`config.mk`:
```
export PLATFORM = asap7
export DESIGN_NAME = preset_sequencer
export DESIGN_NICKNAME = d
export VERILOG_FILES = /design/src/rtl/preset_seq_pkg.sv /design/src/rtl/preset_fifo.sv /design/src/rtl/preset_sequencer.sv
export SDC_FILE = /design/constraint.sdc
export NUM_CORES = 1
export LEC_CHECK = 0
export ABC_AREA = 0
export ABC_CLOCK_PERIOD_IN_PS = 330
export BUFFER_PORTS_ARGS = -buffer_cell BUFx2_ASAP7_75t_R
export CAP_MARGIN = 20
export CORE_UTILIZATION = 30
export CORNER = BC
export CTS_CLUSTER_DIAMETER = 15
export CTS_CLUSTER_SIZE = 30
export DETAILED_ROUTE_END_ITERATION = 8
export GPL_ROUTABILITY_DRIVEN = 0
export PLACE_DENSITY_LB_ADDON = 0.2
export SETUP_SLACK_MARGIN = 2.0
export SLEW_MARGIN = 20
export SYNTH_ARGS = -nofsm -noshare
export SYNTH_HDL_FRONTEND = slang
export SYNTH_SLANG_ARGS = --single-unit
```
`constraint.sdc`:
```
# times in ps, capacitances in fF
create_clock -name clk -period 330 [get_ports clk]
set_clock_uncertainty 15 [all_clocks]
set_input_delay 49.5 -clock clk [delete_from_list [all_inputs] [get_ports clk]]
set_output_delay 49.5 -clock clk [all_outputs]
set_load 3 [all_outputs]
```
`src/rtl/preset_seq_pkg.sv`:
```
// preset_seq_pkg: shared state encoding and default sizes for the preset sequencer.
package preset_seq_pkg;
    typedef enum logic [2:0] {IDLE, LAUNCH, WAIT_ACK, WAIT_DONE, GAP} seq_state_t;
    localparam int DEFAULT_WIDTH = 7;
    localparam int DEFAULT_DEPTH = 4;
endpackage

```
`src/rtl/preset_fifo.sv`:
```
// preset_fifo: small FIFO of preset values; level tells full from empty.
module preset_fifo
    import preset_seq_pkg::*;
#(
    parameter int WIDTH = DEFAULT_WIDTH,
    parameter int DEPTH = DEFAULT_DEPTH
) (
    input  logic                     clk,
    input  logic                     rst,
    input  logic                     push,
    input  logic [WIDTH-1:0]         wr_data,
    input  logic                     pop,
    output logic [WIDTH-1:0]         rd_data,
    output logic [$clog2(DEPTH):0]   level,
    output logic                     full,
    output logic                     empty
);
    localparam int AW = $clog2(DEPTH);
    localparam int LW = AW + 1;
    logic [WIDTH-1:0] mem [DEPTH];
    logic [AW-1:0] wr_ptr, rd_ptr;
    always_ff @(posedge clk) begin
        if (push) mem[wr_ptr] <= wr_data;
    end
    always_ff @(posedge clk) begin
        if (rst) begin
            wr_ptr <= '0;
            rd_ptr <= '0;
            level  <= '0;
        end else begin
            if (push) wr_ptr <= wr_ptr + AW'(1);
            if (pop) rd_ptr <= rd_ptr + AW'(1);
            level <= level + LW'(push) - LW'(pop);
        end
    end
    assign rd_data = mem[rd_ptr];
    assign full    = level == LW'(DEPTH);
    assign empty   = level == '0;
endmodule

```
`src/rtl/preset_sequencer.sv`:
```
// preset_sequencer: queues presets and launches them one at a time into a countdown,
// tracking its active flag for completion or ack timeout.
module preset_sequencer
    import preset_seq_pkg::*;
#(
    parameter int WIDTH       = DEFAULT_WIDTH,
    parameter int DEPTH       = DEFAULT_DEPTH,
    parameter int GAP_CYCLES  = 2,
    parameter int ACK_TIMEOUT = 8
) (
    input  logic                   clk,
    input  logic                   rst,
    input  logic                   in_valid,
    output logic                   in_ready,
    input  logic [WIDTH-1:0]       in_value,
    output logic                   cd_start,
    output logic [WIDTH-1:0]       cd_preset,
    input  logic                   cd_active,
    output logic                   busy,
    output logic                   done_pulse,
    output logic                   err_pulse,
    output logic [$clog2(DEPTH):0] level
);
    localparam int LW = $clog2(DEPTH) + 1;
    localparam int AW = $clog2(ACK_TIMEOUT + 1);
    localparam int GW = GAP_CYCLES > 0 ? $clog2(GAP_CYCLES + 1) : 1;
    localparam seq_state_t AFTER_RUN = GAP_CYCLES > 0 ? GAP : IDLE;

    seq_state_t state, state_nx;
    logic [AW-1:0] ack_cnt;
    logic [GW-1:0] gap_cnt;
    logic [WIDTH-1:0] head;
    logic [LW-1:0] level_nx;
    logic push, pop, full, empty, zero_pop, ack_expired, run_done;

    preset_fifo #(.WIDTH(WIDTH), .DEPTH(DEPTH)) u_fifo (
        .clk(clk), .rst(rst), .push(push), .wr_data(in_value), .pop(pop),
        .rd_data(head), .level(level), .full(full), .empty(empty)
    );

    assign in_ready    = !full;
    assign push        = in_valid && !full;
    assign pop         = state == IDLE && !empty && !cd_active;
    assign zero_pop    = pop && head == '0;
    assign ack_expired = state == WAIT_ACK && !cd_active && ack_cnt == AW'(ACK_TIMEOUT - 1);
    assign run_done    = state == WAIT_DONE && !cd_active;
    assign level_nx    = level + LW'(push) - LW'(pop);

    always_comb begin
        case (state)
            IDLE:      state_nx = !pop ? IDLE : zero_pop ? AFTER_RUN : LAUNCH;
            LAUNCH:    state_nx = WAIT_ACK;
            WAIT_ACK:  state_nx = cd_active ? WAIT_DONE : ack_expired ? AFTER_RUN : WAIT_ACK;
            WAIT_DONE: state_nx = run_done ? AFTER_RUN : WAIT_DONE;
            GAP:       state_nx = gap_cnt == GW'(GAP_CYCLES - 1) ? IDLE : GAP;
            default:   state_nx = IDLE;
        endcase
    end

    // Outputs are registered from next-state values so they line up with the state register.
    always_ff @(posedge clk) begin
        if (rst) begin
            state      <= IDLE;
            ack_cnt    <= '0;
            gap_cnt    <= '0;
            cd_start   <= 1'b0;
            cd_preset  <= '0;
            done_pulse <= 1'b0;
            err_pulse  <= 1'b0;
            busy       <= 1'b0;
        end else begin
            state      <= state_nx;
            ack_cnt    <= state == WAIT_ACK ? ack_cnt + AW'(1) : '0;
            gap_cnt    <= state == GAP ? gap_cnt + GW'(1) : '0;
            cd_start   <= state_nx == LAUNCH;
            if (pop) cd_preset <= head;
            done_pulse <= zero_pop || run_done;
            err_pulse  <= ack_expired;
            busy       <= state_nx != IDLE || level_nx != '0;
        end
    end
endmodule

```
After elaboration in Yosys (flattened, before gate mapping)
Memory sizes are Yosys's and may differ from the RTL's. A register that Yosys moved wholly into a read port is not among the register bits.
Index checks and enable logic that the tools add are counted.
{ "word_totals": {"reg_bits": 27, "mem_bits_rw": 28, "input_bits": 11, "out_inout_bits": 15, "n_memories": 1} }
{ "classes": {"n_addsub": 6, "eq_ne": 8, "mux": 11, "n_bitwise": 2, "n_reduce_logical": 19} }
{ "memory_table": {"columns": ["memory", "depth", "width", "read_ports", "rd_clocked_by_memory_dff", "wr", "line_no", "text"], "rows": [
  ["u_fifo.mem", 4, 7, 1, 1, 1, "preset_fifo.sv:20", "logic [WIDTH-1:0] mem [DEPTH];"]
]} }
{ "op_table": {"columns": ["op", "n"], "rows": [
  ["2-to-1 mux 3 bit", 6],
  ["case mux 3 bit (5 select lines)", 1],
  ["logical AND 1 bit", 7],
  ["logical NOT 7 bit", 1],
  ["adder 2 x 1 -> 2 bit (second input constant)", 3],
  ["equality test 3 x 1 -> 1 bit (second input constant)", 2],
  ["equality test 3 x 2 -> 1 bit (second input constant)", 2],
  ["equality test 3 bit (second input constant)", 2],
  ["logical NOT 3 bit", 2],
  ["nonzero test 3 bit", 2],
  ["adder 4 x 1 -> 4 bit (second input constant)", 1],
  ["equality test 4 x 3 -> 1 bit (second input constant)", 1],
  ["2-to-1 mux 2 bit", 2],
  ["OR reduction 2 bit", 2],
  ["adder 3 x 1 -> 3 bit", 1],
  ["logical NOT 1 bit", 3],
  ["subtractor 3 x 1 -> 3 bit", 1],
  ["equality test 2 x 1 -> 1 bit (second input constant)", 1],
  ["logical OR 1 bit", 2],
  ["2-to-1 mux 1 bit", 2],
  ["NOT 1 bit", 2]
]} }

Logic depth before layout (Yosys ltp)
Gate-level depths: netlist (run 1).
{ "logic_depth": {"depth_word": 10, "mapped_depth": 11, "mapped_depth_nobuf": 10} }

Hierarchy
A second synthesis (run 1) with hierarchy kept.
{ "unflattened": {"hier_cells": 296, "area_unflattened_um2": 38.345} }
{ "modules_own_cells": {"columns": ["module", "instances", "cells_each", "area_per_inst_um2", "seq_area_each_um2"], "rows": [
  ["preset_fifo", 1, 193, 25.078, 10.789],
  ["preset_sequencer", 1, 103, 13.268, 5.832]
]} }

Worst setup path before layout (run 1)
Ideal clock, no wire load.
{ "synth_timing": {"kind": "register -> register", "start": "reg u_fifo.level[1]", "end": "reg busy", "setup_ps": 10.3, "arrival_time_ps": 233.8, "required_time_ps": 304.7, "path_slack_ps": 70.9, "stages_incl_launch_ff": 10, "path_cell_list": "DFFHQNx1 -> NAND3x1 -> AND5x1 -> INVx1 -> FAx1 -> XNOR2x2 -> XNOR2x2 -> NAND2x1 -> OA31x2 -> OR4x1"} }
{ "synth_between": {"elab_chain_len": 10} }
{ "synth_lines": {"columns": ["item", "line_no", "text"], "rows": [
  ["start, declared", "preset_fifo.sv:14", "output logic [$clog2(DEPTH):0] level,"],
  ["start signal, assigned", "preset_fifo.sv:33", "level <= level + LW'(push) - LW'(pop);"],
  ["branches (longest 9 deep; another with adder 3 x 1 -> 3 bit)", null, null],
  ["logical OR 1 bit *", "preset_sequencer.sv:79", "busy <= state_nx != IDLE || level_nx != '0;"],
  ["end signal, assigned", "preset_sequencer.sv:70", "busy <= 1'b0;"],
  ["end signal, assigned", "preset_sequencer.sv:79", null],
  ["end, declared", "preset_sequencer.sv:19", "output logic busy,"]
]} }
Every way passes the cells marked *.
A chain may end at the register's enable or synchronous reset.

Worst setup path after layout (run 1)
Same ends and word-level chain as after synthesis.

==> summary.log, run 1 <==
INFO  pwr            power_leakage=24.6nW
INFO  setup_path     timing.critical_path.buf_inv=1
INFO  global_route   grt_use_total=4.98%
INFO  final_layout   area_growth=12.9%
INFO  clocking       h-tree-depth=3
INFO  sta            fin_tns_setup=0ps
INFO  pwr            fin_total_pwr=0.00119W
INFO  synthesis      synth_top_cell_area_share=45.2%
INFO  routing        initialDrtViolationCount=33
INFO  synthesis      number_of_instances_in_the_synthesized_netlist=280
INFO  routing        drt-pass1-iter-count=4
INFO  synthesis      netlist-cell-type-count=28
INFO  sta            final_period_util=81.6%
INFO  global_route   grt_pass1_vias=2111
INFO  sta            setup_ws=60.7ps
INFO  routing        avgRoutedWirePerCell=1.67um
INFO  clocking       cts_setup_buffers=0
INFO  floorplanning  num_io_pins=26
INFO  final_layout   num-nets-final=318
INFO  clocking       cts_made_buffers=9
INFO  synthesis      netlist.top_cell.by_area=DFFHQNx1_ASAP7_75t_R
INFO  placed_design  port_buffers=25
INFO  clocking       worst_skew_pair.late_latency=46ps
INFO  placed_design  dpl_worst_slack=55.5ps
INFO  setup_path     crit_path_cell_trace=NAND2x1 -> OA21x2 -> OAI21x1 -> INVx1 -> FAx1 -> XNOR2x2 -> XNOR2x2 -> NAND2x1 -> OA31x2 -> OR4x1
INFO  synthesis      async_reset_ff_share=0%
INFO  clocking       number_of_sinks_driven_by_the_clock_tree=57
INFO  synthesis      yosysSeqAreaShare=45.2%
INFO  placed_design  dpl.hpwl=474um
INFO  synthesis      synth_flop_cell=DFFHQNx1_ASAP7_75t_R
INFO  routing        average_vias_per_placed_instance=5.87
INFO  setup_path     crit_path_capture_type=flop
INFO  flow_run       drv.max_cap_violation_count=0
INFO  clocking       tritoncts=built
INFO  setup_path     critPathSlowestCell=DFFHQNx1_ASAP7_75t_R
INFO  final_layout   proportion_of_layout_cells_with_a_drive_suffix_above_1=27.0%
INFO  final_layout   finalNonFillerCells=391
INFO  clocking       ctsRootBufferMaster=BUFx4_ASAP7_75t_R
INFO  setup_path     cp-start-kind=flop
INFO  synthesis      synth_most_common_cell=DFFHQNx1_ASAP7_75t_R
INFO  placed_design  dp_cells=375
INFO  setup_path     worstSetupPathDepth=10
INFO  global_route   grt_max_degree=29
INFO  synthesis      synth_commonest_cells=DFFHQNx1_ASAP7_75t_R, INVx1_ASAP7_75t_R, AO21x1_ASAP7_75t_R
INFO  synthesis      yosys_warnings=1
INFO  setup_path     crit_type=flop to flop
INFO  global_route   grt_pass1_wl=1.03mm
INFO  routing        vias=2294
INFO  setup_path     worst-r2r-cell-count=10
INFO  floorplanning  fp.coreArea=119squm
INFO  sta            fmax=3.71GHz
INFO  routing        remaining_drc_errors=0
INFO  worst_hold_path worstHoldPathCells=2
INFO  sta            rel_slew_slack=69.7%
INFO  routing        drt-total-wl=652um
INFO  synthesis      postSynthNetCount=292
INFO  floorplanning  die_width=13.1um
INFO  sta            grt_setup_unrepaired=false
INFO  clocking       cts_resized=0
INFO  routing        final_antenna_net_count=0
INFO  run_status     run_status=completed
INFO  sta            fin_crit=269ps
INFO  pwr            power_density=28700nW/um^2
INFO  synthesis      syn_area_per_cell=0.131squm
INFO  setup_path     crit_fanout=15
INFO  floorplanning  number_of_cell_rows=40
INFO  clocking       clk_transition_reported_paths=15ps
INFO  floorplanning  die_area=171squm
INFO  floorplanning  die_height=13.1um
INFO  sta            drv_slew=0
INFO  synthesis      synth_top_cells_by_area=DFFHQNx1_ASAP7_75t_R, AO21x1_ASAP7_75t_R, NOR2x1_ASAP7_75t_R, OA211x2_ASAP7_75t_R, INVx1_ASAP7_75t_R
INFO  pwr            peak_ir_drop_on_the_vdd_network=7390uV
INFO  sta            finalSetupViolations=0
INFO  sta            timing_hold_violations_final=0
INFO  setup_path     cpLargestDelayFamily=compound AO/OA/AOI/OAI gates
INFO  final_layout   antenna_cells_inserted=0
INFO  synthesis      syn-cell-area=36.8squm
INFO  clocking       clk_path_buf_depth=2
INFO  setup_path     crit_arrival=292ps
INFO  sta            worstMarginPinSlew=97.0ps
INFO  setup_path     crit_required=352ps
INFO  worst_hold_path timing.hold.worst.class=input port to flop
INFO  synthesis      postSynthRegisterBits=57
INFO  clocking       cts_hold_repair.buffers=0
INFO  setup_path     crit_path_max_incr_delay=54ps
INFO  global_route   grt_overflow_total=0
INFO  floorplanning  floorplan.initialDensity=30.9%
-- stage by stage --
step	area, sq um	hold WS, ps	utilization (%)
floorplan	36.8	24.5	-
global placement	39.8	25.7	33.4
detailed placement	39.8	25.8	33.4
CTS	41.5	4.66	34.9
global route	41.5	2.87	34.9
finish	41.5	5.55	34.9
-- worst paths after layout --
kind | from | endpoint | slack, ps
setup reg to reg | u_fifo.level[1] | busy | 61
hold reg to reg | gap_cnt[0] | gap_cnt[0] | 26
hold / removal | in_value[0] | u_fifo.mem[1][0] | 6
setup / recovery | u_fifo.level[1] | busy | 61
-- state kept, by name, summed over array words and instances, names as in the netlist, named ones only --
register	flops
gap_cnt	2
cd_start	1
ack_cnt	4
u_fifo.rd_ptr	2
u_fifo.wr_ptr	2
state	3
u_fifo.mem	28
busy	1
cd_preset	7
u_fifo.level	3
err_pulse	1
done_pulse	1
-- cells in the final DEF (no fill, tap or decap), types with 3 or more instances in the layout --
master and count:
OA21x2_ASAP7_75t_R 4, AND3x1_ASAP7_75t_R 12, OAI21x1_ASAP7_75t_R 5, AND4x1_ASAP7_75t_R 9, NAND2x1_ASAP7_75t_R 18, OR5x1_ASAP7_75t_R 3, BUFx4_ASAP7_75t_R 9, NOR2x1_ASAP7_75t_R 29
INVx1_ASAP7_75t_R 41, OR3x1_ASAP7_75t_R 8, BUFx2_ASAP7_75t_R 27, XNOR2x2_ASAP7_75t_R 4, BUFx4f_ASAP7_75t_R 3, AO21x1_ASAP7_75t_R 35, DFFHQNx1_ASAP7_75t_R 57, OA211x2_ASAP7_75t_R 19
OR4x1_ASAP7_75t_R 4, AND2x2_ASAP7_75t_R 8
-- layer usage --
metal / GRT usage [%] / routed length (um)
M7: 0 / 0
M6: 0 / 0
M5: 1.33 / 13
M4: 2.95 / 45
M3: 9.24 / 305
M2: 11.0 / 288
-- cell type report --
cell class	instances	area, sq um
fill	580	77.5
timing repair buffer	26	1.91
tap	80	2.33
inverter	41	1.79
clock buffer	15	1.65
multi-input combinational	171	17.1
clock inverter	1	0.0729
sequential	57	16.6
-- report_power, final --
part,internal [W],switching [W],leakage [nW]
combinational,0.000243,0.000220,14.2
sequential,0.000439,0.0000782,9.10
clock,0.000116,0.0000952,1.31
total,0.000797,0.000394,24.6
-- cells by family (layout without fill, tap and decap cells) --
logic type      after synthesis  in the layout  synth area share (%)
simple gates                 97             97                  24.5
compound gates               67             67                  18.8
flops                        57             57                  45.2
buf+inv                      52             83                  8.25
xor+xnor                      6              6                  2.62
fa+ha+maj                     1              1                 0.555
Note: power is estimated with default switching activity, not from simulation.
==> run 2, diff against run 1 <==
--- a/config.mk
+++ b/config.mk
@@ -6,7 +6,7 @@
 export NUM_CORES = 1
 export LEC_CHECK = 0
 export ABC_AREA = 0
-export ABC_CLOCK_PERIOD_IN_PS = 330
+export ABC_CLOCK_PERIOD_IN_PS = 240
 export BUFFER_PORTS_ARGS = -buffer_cell BUFx2_ASAP7_75t_R
 export CAP_MARGIN = 20
 export CORE_UTILIZATION = 30
==> constraint.sdc (replaced) <==
# times in ps, capacitances in fF
create_clock -name clk -period 240 [get_ports clk]
set_clock_uncertainty 15 [all_clocks]
set_input_delay 36 -clock clk [delete_from_list [all_inputs] [get_ports clk]]
set_output_delay 36 -clock clk [all_outputs]
set_load 3 [all_outputs]
==> summary.log, run 2 (synthesis gave the netlist of run 1 again) <==
INFO  run_status     run_status=finished, violations left
INFO  run_status     failed_checks=setup timing
INFO  routing        final_antenna_net_count=0
INFO  sta            drv_slew=0
INFO  setup_path     critPathSlowestCell=DFFHQNx1_ASAP7_75t_R
INFO  final_layout   antenna_cells_inserted=0
INFO  floorplanning  die_area=171squm
INFO  setup_path     crit_path_cell_trace=BUFx3 -> AND5x2 -> OAI21x1 -> INVx2 -> FAx1 -> XNOR2x2 -> XNOR2x2 -> NAND2x1 -> OA31x2 -> OR4x1
INFO  final_layout   fillCellCount=615
INFO  global_route   grt_overflow_total=0
INFO  clocking       clk_path_buf_depth=2
INFO  final_layout   final_common_cell=DFFHQNx1_ASAP7_75t_R
INFO  placed_design  dpl.hpwl=478um
INFO  routing        drt-total-wl=637um
INFO  floorplanning  die_height=13.1um
INFO  setup_path     crit_required=263ps
INFO  routing        remaining_drc_errors=0
INFO  final_layout   registers.top_by_ff_count=u_fifo.mem
INFO  routing        drt-pass1-iter-count=2
INFO  routing        vias=2377
INFO  setup_path     setup.worst_path.end=busy
INFO  routing        average_vias_per_placed_instance=5.69
INFO  placed_design  dp_cells=394
INFO  setup_path     crit-reg2reg-launch=u_fifo.level[0]
INFO  setup_path     timing.critical_path.buf_inv=2
INFO  final_layout   sequential_cell_area=16.7squm
INFO  final_layout   proportion_of_layout_cells_with_a_drive_suffix_above_1=34.3%
INFO  floorplanning  floorplan.initialDensity=30.9%
INFO  setup_path     crit_type=flop to flop
INFO  floorplanning  number_of_cell_rows=40
INFO  clocking       clk_transition_reported_paths=14ps
INFO  floorplanning  die_width=13.1um
INFO  clocking       cts_made_buffers=9
INFO  clocking       tritoncts=built
INFO  clocking       worst_skew_pair.late_latency=45ps
INFO  final_layout   num-nets-final=346
INFO  sta            worstMarginPinSlew=57.3ps
INFO  worst_hold_path timing.hold.worst.class=input port to flop
INFO  worst_hold_path worstHoldPathCells=3
INFO  final_layout   multiInputGateArea=17.3squm
INFO  sta            timing_hold_violations_final=0
INFO  final_layout   largest_register_ffs=28
INFO  setup_path     cp-start-kind=flop
INFO  final_layout   finalNonFillerCells=418
INFO  final_layout   most_frequent_cells_in_the_layout=DFFHQNx1_ASAP7_75t_R, INVx1_ASAP7_75t_R, BUFx2_ASAP7_75t_R
INFO  sta            finalSetupViolations=1
INFO  sta            fin_crit=243ps
INFO  sta            grt_setup_unrepaired=true
INFO  sta            timing.hold.ws=3.62ps
INFO  setup_path     crit_path_capture_type=flop
INFO  routing        avgRoutedWirePerCell=1.52um
INFO  floorplanning  fp.coreArea=119squm
INFO  setup_path     worstSetupStartpoint=u_fifo.level[0]
INFO  global_route   grt_pass1_vias=2230
INFO  setup_path     cpLargestDelayFamily=simple AND/OR/NAND/NOR gates
INFO  setup_path     crit_fanout=4
INFO  setup_path     crit_path_max_incr_delay=47ps
INFO  global_route   grt_pass1_wl=1.04mm
INFO  setup_path     worst_r2r_endpoint=busy
INFO  setup_path     worst-r2r-cell-count=10
INFO  clocking       ctsRootBufferMaster=BUFx4_ASAP7_75t_R
INFO  final_layout   area_growth=19.8%
INFO  placed_design  dpl_worst_slack=-11.9ps
INFO  sta            final_period_util=101%
INFO  setup_path     worstSetupPathDepth=10
INFO  routing        initialDrtViolationCount=30
INFO  global_route   grt_max_degree=29
INFO  placed_design  port_buffers=25
INFO  final_layout   reg_top3=u_fifo.mem: 28 flops, cd_preset: 7 flops, ack_cnt: 4 flops
INFO  global_route   grt_use_total=5.05%
INFO  clocking       number_of_sinks_driven_by_the_clock_tree=57
INFO  clocking       h-tree-depth=3
INFO  pwr            power_density=38100nW/um^2
INFO  setup_path     reg2reg_slack=-3ps
INFO  setup_path     cp_common_cell=XNOR2x2_ASAP7_75t_R
INFO  pwr            peak_ir_drop_on_the_vdd_network=10700uV
INFO  sta            rel_slew_slack=82.1%
INFO  floorplanning  num_io_pins=26
INFO  sta            setup_ws=-3.00ps
INFO  setup_path     crit_arrival=266ps
INFO  flow_run       drv.max_cap_violation_count=0
INFO  pwr            power_leakage=27.2nW
INFO  sta            fmax=4.12GHz
[run 2: final cells by class]
| type | count | share of cell area, % |
|---|---|---|
| inverters | 41 | 4.10 |
| well taps | 80 | 5.30 |
| flip-flops and latches | 57 | 37.8 |
| repair buffers | 54 | 10.2 |
| clock buffers | 15 | 3.28 |
| multi-input cells | 171 | 39.4 |
[run 2: power by group]
part	total [W]	internal (W)	switching [W]
sequential	0.000697	0.000605	0.0000916
combinational	0.000729	0.000395	0.000335
clock	0.000252	0.000130	0.000122
[run 2: layer usage]
layer / routed length, um / share of wire (%) / track usage [%]
M2: 293 / 46 / 11.3
M6: 0 / 0 / 0
M4: 38 / 6.0 / 2.52
M7: 0 / 0 / 0
M5: 20 / 3.1 / 2.26
M3: 284 / 45 / 8.95
[run 2: worst min-delay path by stage]
stage | to | slack, ps | start
final | u_fifo.level[1] | 4 | rst
after floorplan | gap_cnt[0] | 25 | gap_cnt[0]
after CTS | u_fifo.level[1] | 2 | rst
after global placement | gap_cnt[0] | 26 | gap_cnt[0]
after global routing | u_fifo.level[1] | 1 | rst
after detailed placement | gap_cnt[0] | 27 | gap_cnt[0]
[run 2: what timing repair did]
item                       in CTS  in global routing
pin swaps                       1                  4
setup endpoints to repair       1                  1
resized for setup               1                  1
setup buffers                   1                  0
hold buffers                    8                  0
hold endpoints to repair       24                  0
[run 2: stage by stage]
stage               cell area (sq um)  setup TNS (ps)  power (W)  utilization, %
CTS                              44.0           -7.34    0.00169            37.0
detailed placement               41.7           -11.9    0.00143            35.0
finish                           44.0           -3.00    0.00168            37.0
global route                     44.0           -10.1    0.00174            37.0
floorplan                        36.8           -15.3    0.00128               -
global placement                 41.7           -10.8    0.00143            35.0
[run 2: worst register-to-register path, stage delays in order (launching register included)]
cell and delay [ps]:
DFFHQNx1_ASAP7_75t_R 47, BUFx3_ASAP7_75t_R 17, AND5x2_ASAP7_75t_R 31, OAI21x1_ASAP7_75t_R 11, INVx2_ASAP7_75t_R 8, FAx1_ASAP7_75t_R 14, XNOR2x2_ASAP7_75t_R 24, XNOR2x2_ASAP7_75t_R 26
NAND2x1_ASAP7_75t_R 9, OA31x2_ASAP7_75t_R 21, OR4x1_ASAP7_75t_R 11
==> run 3, diff against run 2 <==
--- a/config.mk
+++ b/config.mk
@@ -6,7 +6,7 @@
 export NUM_CORES = 1
 export LEC_CHECK = 0
 export ABC_AREA = 0
-export ABC_CLOCK_PERIOD_IN_PS = 240
+export ABC_CLOCK_PERIOD_IN_PS = 255
 export BUFFER_PORTS_ARGS = -buffer_cell BUFx2_ASAP7_75t_R
 export CAP_MARGIN = 20
 export CORE_UTILIZATION = 30
@@ -15,6 +15,7 @@
 export CTS_CLUSTER_SIZE = 30
 export DETAILED_ROUTE_END_ITERATION = 8
 export GPL_ROUTABILITY_DRIVEN = 0
+export MAX_ROUTING_LAYER = M5
 export PLACE_DENSITY_LB_ADDON = 0.2
 export SETUP_SLACK_MARGIN = 2.0
 export SLEW_MARGIN = 20
==> constraint.sdc (replaced) <==
# times in ps, capacitances in fF
create_clock -name clk -period 255 [get_ports clk]
set_clock_uncertainty 15 [all_clocks]
set_input_delay 38.25 -clock clk [delete_from_list [all_inputs] [get_ports clk]]
set_output_delay 38.25 -clock clk [all_outputs]
set_load 3 [all_outputs]
==> summary.log, run 3 (synthesis gave the netlist of run 1 again) <==
INFO  routing        remaining_drc_errors=0
INFO  sta            setup_ws=8.93ps
INFO  global_route   grt_max_degree=29
INFO  routing        wl_m3=303um
INFO  final_layout   reg_top3=u_fifo.mem: 28 flops, cd_preset: 7 flops, ack_cnt: 4 flops
INFO  final_layout   final_common_cell=DFFHQNx1_ASAP7_75t_R
INFO  clocking       cts_made_buffers=9
INFO  pwr            seq_power_share=39.4%
INFO  sta            rel_slew_slack=80.2%
INFO  sta            final_period_util=96.5%
INFO  global_route   grt_use_total=6.88%
INFO  pwr            power_density=37500nW/um^2
INFO  global_route   grt_overflow_total=0
INFO  routing        drt-pass1-iter-count=4
INFO  floorplanning  die_area=171squm
INFO  global_route   grt_pass1_vias=2348
INFO  final_layout   most_frequent_cells_in_the_layout=DFFHQNx1_ASAP7_75t_R, INVx1_ASAP7_75t_R, AO21x1_ASAP7_75t_R
INFO  routing        maxUsedRoutingLayer=M5
INFO  pwr            cell_internal_pwr=0.00114W
INFO  pwr            peak_ir_drop_on_the_vdd_network=11200uV
INFO  placed_design  dpl.hpwl=481um
INFO  routing        avgRoutedWirePerCell=1.62um
INFO  worst_hold_path timing.hold.worst.class=input port to flop
INFO  clocking       h-tree-depth=3
INFO  final_layout   registers.top_by_ff_count=u_fifo.mem
INFO  pwr            total_switching_power=0.000526W
INFO  global_route   grt_pass1_wl=1.10mm
INFO  setup_path     crit_type=flop to flop
INFO  routing        average_vias_per_placed_instance=5.81
INFO  final_layout   antenna_cells_inserted=0
INFO  routing        wl_m2=317um
INFO  pwr            net_switching_fraction_of_the_power=31.6%
INFO  setup_path     timing.critical_path.buf_inv=1
INFO  final_layout   finalNonFillerCells=417
INFO  setup_path     crit_path_capture_type=flop
INFO  final_layout   area_growth=20.8%
INFO  setup_path     worst-r2r-cell-count=10
INFO  sta            worstMarginPinSlew=63.5ps
INFO  setup_path     crit_arrival=269ps
INFO  setup_path     crit_fanout=5
INFO  routing        initialDrtViolationCount=33
INFO  setup_path     worstSetupPathDepth=10
INFO  sta            fmax=4.06GHz
INFO  setup_path     crit_path_cell_trace=NAND3x1 -> AND5x2 -> OAI21x1 -> INVx2 -> FAx1 -> XNOR2x2 -> XNOR2x2 -> NAND2x1 -> OA31x2 -> OR4x1
INFO  placed_design  port_buffers=25
INFO  clocking       tritoncts=built
INFO  floorplanning  num_io_pins=26
INFO  placed_design  dp_cells=392
INFO  sta            finalSetupViolations=0
INFO  pwr            share_comb_of_total_power=40.9%
INFO  sta            grt_setup_unrepaired=false
INFO  final_layout   largest_register_ffs=28
INFO  final_layout   proportion_of_layout_cells_with_a_drive_suffix_above_1=34.1%
INFO  routing        final_antenna_net_count=0
INFO  clocking       clk_path_buf_depth=2
INFO  pwr            fin_total_pwr=0.00166W
INFO  sta            fin_crit=246ps
INFO  setup_path     cpLargestDelayFamily=simple AND/OR/NAND/NOR gates
INFO  routing        vias=2422
INFO  pwr            power.share.clock=19.7%
INFO  flow_run       drv.max_cap_violation_count=0
INFO  clocking       clk_transition_reported_paths=15ps
INFO  floorplanning  die_width=13.1um
INFO  routing        wl_m4=34um
INFO  floorplanning  die_height=13.1um
INFO  clocking       ctsRootBufferMaster=BUFx4_ASAP7_75t_R
INFO  floorplanning  number_of_cell_rows=40
INFO  setup_path     crit_required=278ps
INFO  clocking       number_of_sinks_driven_by_the_clock_tree=57
INFO  worst_hold_path worstHoldPathCells=3
INFO  placed_design  dpl_worst_slack=-0.193ps
INFO  routing        drt-total-wl=676um
INFO  floorplanning  floorplan.initialDensity=30.9%
INFO  floorplanning  fp.coreArea=119squm
INFO  setup_path     critPathSlowestCell=DFFHQNx2_ASAP7_75t_R
INFO  run_status     run_status=completed
INFO  sta            drv_slew=0
INFO  pwr            power_leakage=27.6nW
INFO  setup_path     cp-start-kind=flop
INFO  setup_path     crit_path_max_incr_delay=50ps
INFO  setup_path     cp_common_cell=XNOR2x2_ASAP7_75t_R
INFO  sta            timing_hold_violations_final=0
INFO  final_layout   num-nets-final=345
INFO  clocking       worst_skew_pair.late_latency=46ps
[run 3: changes by cell type in the layout (fill, tap and decap cells not counted)]
cell / change
BUFx12_ASAP7_75t_R: +4
BUFx2_ASAP7_75t_R: -3
BUFx3_ASAP7_75t_R: +1
BUFx4f_ASAP7_75t_R: -1
BUFx6f_ASAP7_75t_R: -2
DFFHQNx1_ASAP7_75t_R: -1
DFFHQNx2_ASAP7_75t_R: +1
NAND2x1_ASAP7_75t_R: +1
NAND2x2_ASAP7_75t_R: -1
[run 3: power groups by stage]
stage                     combinational (W)  clock [W]  sequential, W
after CTS                          0.000676   0.000333       0.000656
after detailed placement           0.000670          0       0.000668
final                              0.000681   0.000327       0.000656
after global placement             0.000670          0       0.000669
after floorplan                    0.000537          0       0.000670
after global routing               0.000717   0.000345       0.000663
[run 3: worst register-to-register path: cells and delay by family, from the launching register on]
family | cells | stage delay [ps]
DFF | 1 | 50
adders and majority gates | 1 | 16
and+or+nand+nor | 4 | 69
buffers and inverters | 1 | 9
AOI/OAI and AO/OA | 2 | 32
xor gates and xnor gates | 2 | 50
[run 3: layout make-up]
class / count / area (sq um)
Fill cell: 599 / 74.6
Tap cell: 80 / 2.33
Timing Repair Buffer: 53 / 4.27
Sequential cell: 57 / 16.7
Multi-Input combinational cell: 171 / 17.3
Inverter: 41 / 1.81
Clock buffer: 15 / 2.04
[run 3: what timing repair did]
item	in CTS	in global routing
endpoints found under the setup margin	0	1
setup buffers	0	2
gates resized for setup	0	2
hold endpoints to repair	23	0
hold buffers	8	0
[run 3: stage by stage]
stage | util, % | area (sq um) | TNS [ps] | hold WS, ps
global placement | 34.8 | 41.4 | 0 | 26.2
global route | 37.3 | 44.4 | 0 | 3.05
floorplan | - | 36.8 | -0.284 | 24.5
finish | 37.3 | 44.4 | 0 | 5.84
CTS | 37.0 | 44.0 | 0 | 4.50
detailed placement | 34.8 | 41.4 | -0.193 | 26.9
[run 3: path summary, 6_finish.rpt]
path                   start                to  slack (ps)
min              in_value[1]  u_fifo.mem[2][1]           6
max reg2reg  u_fifo.level[0]              busy           9
max          u_fifo.level[0]              busy           9
min reg2reg       gap_cnt[0]        gap_cnt[0]          27
[run 3: per-layer routing]
layer | vias up | GRT usage [%]
M2 | 1284 | 12.2
M7 | - | -
M1 | 1045 | -
M6 | 0 | -
M3 | 73 | 9.44
M4 | 20 | 2.40
M5 | 0 | 2.07
